`config.mk`:
```
export PLATFORM = asap7
export DESIGN_NAME = song_scheduler
export DESIGN_NICKNAME = d
export VERILOG_FILES = /design/src/rtl/song_scheduler.sv
export SDC_FILE = /design/constraint.sdc
export NUM_CORES = 1
export LEC_CHECK = 0
export ABC_AREA = 1
export ABC_CLOCK_PERIOD_IN_PS = 450
export BUFFER_PORTS_ARGS = -buffer_cell BUFx2_ASAP7_75t_R
export CAP_MARGIN = 20
export CORE_MARGIN = 1
export CORE_UTILIZATION = 55
export CORNER = TC
export CTS_CLUSTER_DIAMETER = 5
export DETAILED_ROUTE_END_ITERATION = 8
export PLACE_DENSITY = 0.79
export SLEW_MARGIN = 5
export SYNTH_ARGS = -nofsm -noshare
export SYNTH_HDL_FRONTEND = slang
export SYNTH_SLANG_ARGS = --single-unit
```
`constraint.sdc`:
```
# times in ps, capacitances in fF
create_clock -name clk -period 450 [get_ports clk]
set_clock_uncertainty 5 [all_clocks]
set_input_delay 22.5 -clock clk [delete_from_list [all_inputs] [get_ports clk]]
set_output_delay 22.5 -clock clk [all_outputs]
set_load 1 [all_outputs]
```
`src/rtl/song_scheduler.sv`:
```
// song_scheduler: steps a note ROM through one of two songs with sound/gap slots, pause/stop and key pre-emption.
// Define LOOP_EN to restart the current song at its end instead of returning to IDLE.
module song_scheduler #(
  parameter int AW          = 8,
  parameter int NW          = 5,
  parameter int BEAT_CYCLES = 12000000,
  parameter int GAP_CYCLES  = 2400000,
  parameter int ROM_LAT     = 1,
  parameter int SONG0_START = 0,
  parameter int SONG0_END   = 47,
  parameter int SONG1_START = 48,
  parameter int SONG1_END   = 83
) (
  input  logic          clk,
  input  logic          rst,
  input  logic          play,
  input  logic          pause,
  input  logic          stop,
  input  logic          song_sel,
  input  logic [NW-1:0] key_note,
  output logic [AW-1:0] addr,
  input  logic [NW-1:0] rom_data,
  output logic [NW-1:0] note,
  output logic          busy,
  output logic          key_active
);
  localparam int CW = $clog2(BEAT_CYCLES + ROM_LAT + 1);
  typedef enum logic [2:0] {IDLE, FETCH, SOUND, GAP, PAUSED} state_t;
`ifdef LOOP_EN
  localparam state_t END_ST = FETCH;
`else
  localparam state_t END_ST = IDLE;
`endif
  state_t state_q, state_d, resume_q, resume_d;
  logic [CW-1:0] cnt_q, cnt_d;
  logic [AW-1:0] addr_q, addr_d, start, last;
  logic [NW-1:0] pnote_q, pnote_d, note_q, note_d;
  logic sel_q, key_q, running, sel_chg;
  assign start   = song_sel ? AW'(SONG1_START) : AW'(SONG0_START);
  assign last    = song_sel ? AW'(SONG1_END) : AW'(SONG0_END);
  assign running = state_q inside {FETCH, SOUND, GAP};
  assign sel_chg = song_sel != sel_q;
  always_ff @(posedge clk) begin
    if (rst) begin
      state_q  <= IDLE;
      resume_q <= IDLE;
      cnt_q    <= '0;
      addr_q   <= AW'(SONG0_START);
      pnote_q  <= '0;
      note_q   <= '0;
      sel_q    <= 1'b0;
      key_q    <= 1'b0;
    end else begin
      state_q  <= state_d;
      resume_q <= resume_d;
      cnt_q    <= cnt_d;
      addr_q   <= addr_d;
      pnote_q  <= pnote_d;
      note_q   <= note_d;
      sel_q    <= song_sel;
      key_q    <= |key_note;
    end
  end
  // Normal advance first; pause, song change and stop then override in rising priority.
  always_comb begin
    state_d  = state_q;
    resume_d = resume_q;
    cnt_d    = cnt_q;
    addr_d   = addr_q;
    pnote_d  = pnote_q;
    case (state_q)
      IDLE: if (play) begin
        state_d = FETCH;
        cnt_d   = '0;
        addr_d  = start;
      end
      FETCH: if (cnt_q == CW'(ROM_LAT)) begin
        pnote_d = rom_data;
        cnt_d   = '0;
        state_d = &rom_data ? END_ST : SOUND;
        addr_d  = &rom_data ? start : addr_q;
      end else cnt_d = cnt_q + CW'(1);
      SOUND: begin
        cnt_d = cnt_q + CW'(1);
        if (cnt_q == CW'(BEAT_CYCLES - GAP_CYCLES - 1)) state_d = GAP;
      end
      GAP: if (cnt_q == CW'(BEAT_CYCLES - 1)) begin
        cnt_d   = '0;
        state_d = addr_q == last ? END_ST : FETCH;
        addr_d  = addr_q == last ? start : addr_q + AW'(1);
      end else cnt_d = cnt_q + CW'(1);
      PAUSED: if (play) state_d = resume_q;
      default: state_d = IDLE;
    endcase
    if (pause && running && state_d != IDLE) begin
      resume_d = state_d;
      state_d  = PAUSED;
    end
    if (sel_chg) begin
      state_d = state_q == IDLE ? IDLE : FETCH;
      cnt_d   = '0;
      addr_d  = start;
    end
    if (stop) begin
      state_d = IDLE;
      cnt_d   = '0;
      addr_d  = start;
    end
  end
  always_comb note_d = |key_note ? key_note : (state_d == SOUND ? pnote_d : '0);
  assign addr       = addr_q;
  assign note       = note_q;
  assign busy       = state_q != IDLE;
  assign key_active = key_q;
endmodule

```
==> metrics.md, run 1 <==
| Metric | Value |
|---|---|
| First-pass GRT wire length | 1.402 mm |
| CP max FO | 6 |
| Most frequent cells in the layout | 66 x INVx1, 59 x BUFx2, 55 x NOR2x1, 50 x DFFHQNx1, 33 x NAND2x1 |
| Die area | 127.5 um^2 |
| CTS Root Cell | BUFx2 |
| Final HPWL DP | 625.5 um |
| Hold Path Stages | 5 |
| DR pass1 iterations | 2 |
| Via count | 3,348 |
| FF+latch area | 14.58 um^2 |
| Hold buffers post-CTS | 24 |
| Worst hold path type | input pin to flop |
| Syn Inst Count | 410 |
| Critical path, cell by cell | NOR2x2 > NAND2x1 > NOR2x2 > NAND2x2 > NOR2x1 > NAND2x1 > NAND2x1 > NOR2x1 > NAND2x1 > AOI21x1 > NAND3x1 > AOI21x1 > BUFx2 |
| Initial DRC Count | 69 |
| Routed len/inst | 1.563 um |
| Worst EP arrival | 431 ps |
| Die Span Y | 11.29 um |
| Slowest cell on the critical path | DFFHQNx1 |
| GRT Total Usage | 8.392% |
| Critical path required time | 495 ps |
| Routed Antenna Nets | 0 |
| CP Class | flop to flop |
| Slew @ Worst Pin | 100.3 ps |
| Cell Rows | 34 |
| F_max | 2594 MHz |
| I/O pins | 31 |
| CTS tree | built |
| Status | completed |
| Final hold vios | 0 |
| Type of origin of the critical path | flop |
| Post-Syn Area per Cell | 0.1158 um^2 |
| Vias in the first global route | 3,207 |
| Routed vias/inst | 6.341 |
| Cts bufs inserted | 5 |
| Initial Util | 56.00% |
| RSZ-0062 raised after global routing | false |
| Largest net degree at the start of global routing | 24 |
| Commonest non-fill, non-tap cell in the layout | INVx1 |
| Clock tree buffer depth | 2 |
| GRT overflow | 0 |
| Leakage power | 48.52 nW |
| Post-Synthesis Cell Area | 47.47 um^2 |
| Post_cts resized | 0 |
| Top-area cell type share of the netlist area | 30.71% |
| Rel. slew slack | 68.65% |
| Synth warn | 1 |
| Most used cell along the critical path | NAND2x1 |
| R2R depth | 13 |
| Final setup TNS | 0 ps |
| Pwr per Cell Area | 4972 nW/um^2 |
| Antenna cell count | 0 |
| Postcts setup bufs | 0 |
| Flop-to-flop setup slack | 64 ps |
| Cells after DPL | 496 |
| Ratio of cells with drive above 1 in the final layout | 30.22% |
| Netlist cell types | 30 |
| Syn_nets | 426 |
| Final setup violation count | 0 |
| Min-Delay Endpoint | state_q[0] |
| Clock Sinks | 50 |
| Core area | 84.77 um^2 |
| Htree depth | 2 |
| Cell taking the most area after synthesis | DFFHQNx1 |
| Final nets | 475 |
| DRT Wirelength | 825 um |
| Footprint of the multi-input gates | 28.49 um^2 |
| Yosys reg bits | 50 |
| Largest cells by area after synthesis | DFFHQNx1 31%, NOR2x1 10%, INVx1 6.1% |
| Critical R2R Launch | cnt_q[3] |
| Max Slew Vio Count | 0 |
| Final Wtd Congestion | 0.5340 |
| Min Tclk post-route | 385.6 ps |
| Period utilization | 85.68% |
| Hold_sp | stop |
| Crit path capture type | flop |
| Area growth syn-to-layout | 12.84% |
| Reg clk slew, reported paths | 49 ps |
| Max VDD drop | 0.001761 V |
| Worst path max stage delay | 85 ps |
| Filler cells | 444 |
| Die Width | 11.29 um |
| Finished Layout Cells | 528 |
| Reg2Reg Capture Point | note[4] |
| # port buffers | 30 |
| Max_cap viols | 0 |
| Worst skew pair latency | 60 ps |
| Residual DRC count | 0 |
| Register area share after synthesis | 30.71% |
[registers in the layout, summed over array words and instances, names as in the netlist]
signal      count
cnt_q          24
addr            8
note            5
pnote_q         5
resume_q        3
state_q         3
key_active      1
sel_q           1
[worst max-delay path: cells and delay by family, from the launching register on]
kind	cells	cell delay, ps
buffers and inverters	1	22
DFF	1	85
AOI/OAI and AO/OA	2	58
and+or+nand+nor	10	203
[cells in the mapped netlist]
| master | n |
|---|---|
| OR3x1 | 9 |
| AOI21x1 | 22 |
| XOR2x2 | 8 |
| OR2x2 | 3 |
| NAND2x1 | 33 |
| BUFx2 | 8 |
| NAND3x1 | 9 |
| OR4x1 | 3 |
| NOR2x1 | 55 |
| OA21x2 | 7 |
| AND4x1 | 7 |
| XNOR2x2 | 1 |
| OAI21x1 | 17 |
| BUFx6f | 3 |
| NOR3x1 | 2 |
| BUFx4f | 1 |
| NOR2x2 | 6 |
| AND2x4 | 1 |
| AO32x1 | 1 |
| OR5x1 | 3 |
| AO22x1 | 1 |
| DFFHQNx1 | 50 |
| AO21x1 | 20 |
| AND2x2 | 22 |
| OA211x2 | 14 |
| INVx1 | 66 |
| BUFx3 | 1 |
| INVx2 | 5 |
| AND3x1 | 23 |
| NAND2x2 | 9 |
[worst max-delay path by stage]
stage                         from        end
after global placement    cnt_q[3]    note[3]
after CTS                 cnt_q[3]    note[4]
final                     cnt_q[3]    note[4]
after floorplan           cnt_q[3]  cnt_q[15]
after detailed placement  cnt_q[3]    note[4]
after global routing      cnt_q[3]    note[2]
[kinds of logic after synthesis]
group                  synth area share, %
AO/OA/AOI/OAI                        18.73
XOR/XNOR                             3.041
buffers and inverters                9.275
flip-flops                           30.71
AND/OR/NAND/NOR                      38.24
[metrics by stage]
| step | power (W) | hold WS [ps] | cell area, um^2 | utilization (%) | setup slack [ps] |
|---|---|---|---|---|---|
| finish | 0.0002663 | 6.973 | 53.57 | 63.19 | 64.43 |
| CTS | 0.0002673 | 7.038 | 53.57 | 63.19 | 61.03 |
| global placement | 0.0001674 | 42.24 | 50.51 | 59.58 | 88.74 |
| global route | 0.0002723 | 5.511 | 53.57 | 63.19 | 48.84 |
| detailed placement | 0.0001674 | 42.81 | 50.51 | 59.58 | 84.98 |
| floorplan | 0.0001615 | 22.63 | 47.47 | - | 118.1 |
[area by class of cell]
class                   count  area share (%)
clock inverters             1          0.1361
inverters                  71           5.934
flip-flops and latches     50           27.22
well taps                  68           3.702
clock buffers               7           2.314
repair buffers             55           7.512
multi-input cells         276           53.18
[power by group]
part           switching, W  internal (W)
combinational     0.0000183     0.0000131
sequential       0.00000161      0.000132
clock             0.0000452     0.0000563
total             0.0000651      0.000201
[layer usage]
metal  routed length (um)  GRT usage [%]  up-vias
M2                    328          19.13     1764
M3                    417          17.50      149
M1                      -              -     1414
M5                     15          1.709        0
M7                      0              0        -
M4                     64          2.228       21
M6                      0              0        0
(Power assumes the default switching activity.)
==> inputs of run 2 (changes only) <==
CTS_BUF_LIST = BUFx8_ASAP7_75t_R   (was not set)
==> run 2 against run 1 <==
Against the previous run: die area is the same; power decreased by 5.8%; register-to-register slack gained 23 ps; routed wire length is 2.2% lower; hold slack lost 2.3 ps; sequential share of layout area grew 0.79 points; clock-buffer cell count decreased by 2; highest routed layer unchanged.
==> metrics.md, run 2 (synthesis gave the netlist of run 1 again) <==
| Metric | Value |
|---|---|
| Cell Rows | 34 (unchanged) |
| Die Width | 11.29 um (unchanged) |
| Flop-to-flop setup slack | 88 ps (+23 ps) |
| Internal | 0.0001850 W (-8.0%) |
| Sequential share of power | 53.6% (+3.5 points) |
| Critical path startpoint | cnt_q[3] |
| Rel. slew slack | 68.43% (-0.22 points) |
| Final HPWL DP | 625.5 um (unchanged) |
| Reg clk slew, reported paths | 20 ps (-29 ps) |
| Clock Sinks | 50 (unchanged) |
| Hold_sp | key_note[1] |
| First-pass GRT wire length | 1.364 mm (-2.7%) |
| Htree depth | 2 (unchanged) |
| Slew @ Worst Pin | 101.0 ps (+0.7053 ps) |
| Pwr per Cell Area | 4818 nW/um^2 (-3.1%) |
| Max Slew Vio Count | 0 (unchanged) |
| Status | completed |
| Final setup TNS | 0 ps (unchanged) |
| Postcts setup bufs | 0 (unchanged) |
| F_max | 2759 MHz (+6.4%) |
| Critical path required time | 481 ps (-15 ps) |
| DR pass1 iterations | 4 (+2) |
| Most frequent cells in the layout | 66 x INVx1, 55 x NOR2x1, 50 x DFFHQNx1, 36 x BUFx2, 33 x NAND2x1 |
| Worst hold path type | input pin to flop |
| Min Tclk post-route | 362.4 ps (-23.17 ps) |
| I/O pins | 31 (unchanged) |
| Largest reg by FF count | cnt_q |
| Worst skew pair latency | 50 ps (-10 ps) |
| Routed len/inst | 1.582 um (+1.3%) |
| Leakage power | 46.84 nW (-3.5%) |
| Max VDD drop | 0.001676 V (-4.9%) |
| Vias in the first global route | 3,111 (-3.0%) |
| CP Class | flop to flop |
| Period utilization | 80.53% (-5.1 points) |
| Final hold vios | 0 (unchanged) |
| Power Total | 0.0002508 W (-5.8%) |
| Worst EP arrival | 393 ps (-38 ps) |
| Ratio of cells with drive above 1 in the final layout | 27.38% (-2.8 points) |
| Clock tree buffer depth | 2 (unchanged) |
| Initial DRC Count | 55 (-20%) |
| Residual DRC count | 0 (unchanged) |
| CTS tree | built |
| Net switching power | 0.00006577 W (+1.0%) |
| # port buffers | 30 (unchanged) |
| RSZ-0062 raised after global routing | false |
| Final Wtd Congestion | 0.5340 (unchanged) |
| Commonest non-fill, non-tap cell in the layout | INVx1 |
| Footprint of the multi-input gates | 28.49 um^2 (unchanged) |
| Max reg flops | 24 (unchanged) |
| DRT Wirelength | 807 um (-2.2%) |
| Die area | 127.5 um^2 (unchanged) |
| FF+latch area | 14.58 um^2 (unchanged) |
| Fraction of power spent switching nets | 26.22% (+1.8 points) |
| Die Span Y | 11.29 um (unchanged) |
| CP max FO | 6 (unchanged) |
| Core area | 84.77 um^2 (unchanged) |
| CTS Root Cell | BUFx8 |
| Via count | 3,297 (-1.5%) |
| Clock share of power | 35.0% (-3.1 points) |
| Final setup violation count | 0 (unchanged) |
| GRT Total Usage | 8.177% (-0.22 points) |
| Comb power frac | 11.5% (-0.3 points) |
| Routed Antenna Nets | 0 (unchanged) |
| R2R depth | 12 (-1) |
| Antenna cell count | 0 (unchanged) |
| Setup crit end | note[4] |
| Final nets | 457 (-3.8%) |
| Largest net degree at the start of global routing | 24 (unchanged) |
| Type of origin of the critical path | flop |
| Max_cap viols | 0 (unchanged) |
| Crit path capture type | flop |
| Area growth syn-to-layout | 9.676% |
| Routed vias/inst | 6.465 (+2.0%) |
| GRT overflow | 0 (unchanged) |
| Cts bufs inserted | 5 (unchanged) |
| Initial Util | 56.00% (unchanged) |
| Critical R2R Launch | cnt_q[3] |
| Reg2Reg Capture Point | note[4] |
| Filler cells | 453 (+2.0%) |
## run 2: cell types whose count changed in the layout (fill, tap and decap cells not counted)
cell | before | now
BUFx2 | 59 | 36
BUFx24 | 2 | 0
INVx4 | 0 | 2
BUFx8 | 0 | 5
## run 2: layer usage
layer,track usage (%),wire [um],part of all wire [%]
M2,18.78,326,40
M3,17.20,405,50
M4,1.776,59,7.3
M5,1.709,15,1.9
M6,0,0,0
M7,0,0,0
## run 2: timing repair
action,4_1_cts,5_1_grt
hold endpoints to repair,6,0
hold buffers,6,0
gates resized for setup,0,0
## run 2: how the worst min path moves through the flow
stage	to	slack (ps)	cells past startpoint
after global placement	note[2]	42	3
after global routing	note[0]	5	4
final	note[1]	5	4
after CTS	note[1]	5	4
after floorplan	note[0]	23	2
after detailed placement	note[1]	43	3
## run 2: metrics by stage
step | setup WS (ps) | area (um^2) | hold slack, ps | util (%) | cells
floorplan | 118.1 | 47.47 | 22.63 | - | 410
detailed placement | 84.98 | 50.51 | 42.81 | 59.58 | 496
finish | 87.60 | 52.07 | 4.711 | 61.42 | 510
CTS | 84.33 | 52.07 | 4.571 | 61.42 | 510
global route | 73.25 | 52.07 | 4.569 | 61.42 | 510
global placement | 88.74 | 50.51 | 42.24 | 59.58 | 496
## run 2: power groups by stage
stage	Sequential [W]	Combinational, W	Clock [W]
after CTS	0.000135	0.0000289	0.0000887
after floorplan	0.000139	0.0000222	0
after detailed placement	0.000140	0.0000279	0
final	0.000134	0.0000288	0.0000877
after global placement	0.000140	0.0000279	0
after global routing	0.000134	0.0000304	0.0000914
## run 2: critical path, stage by stage (launching register included)
cell and delay [ps]:
DFFHQNx1 78, NOR2x2 22, NAND2x1 20, NOR2x2 20, NAND2x2 18, NOR2x1 26
NAND2x1 26, NAND2x1 19, NOR2x1 15, NAND2x1 15, AOI21x1 43, NAND3x1 20
AOI21x1 15
## run 2: final cells by class
| cell class | instances | share of cell area, % |
|---|---|---|
| multi-input combinational | 276 | 54.72 |
| inverter | 71 | 6.105 |
| clock buffer | 5 | 1.680 |
| timing repair buffer | 37 | 5.209 |
| sequential | 50 | 28.00 |
| clock inverter | 3 | 0.4761 |
| tap | 68 | 3.808 |
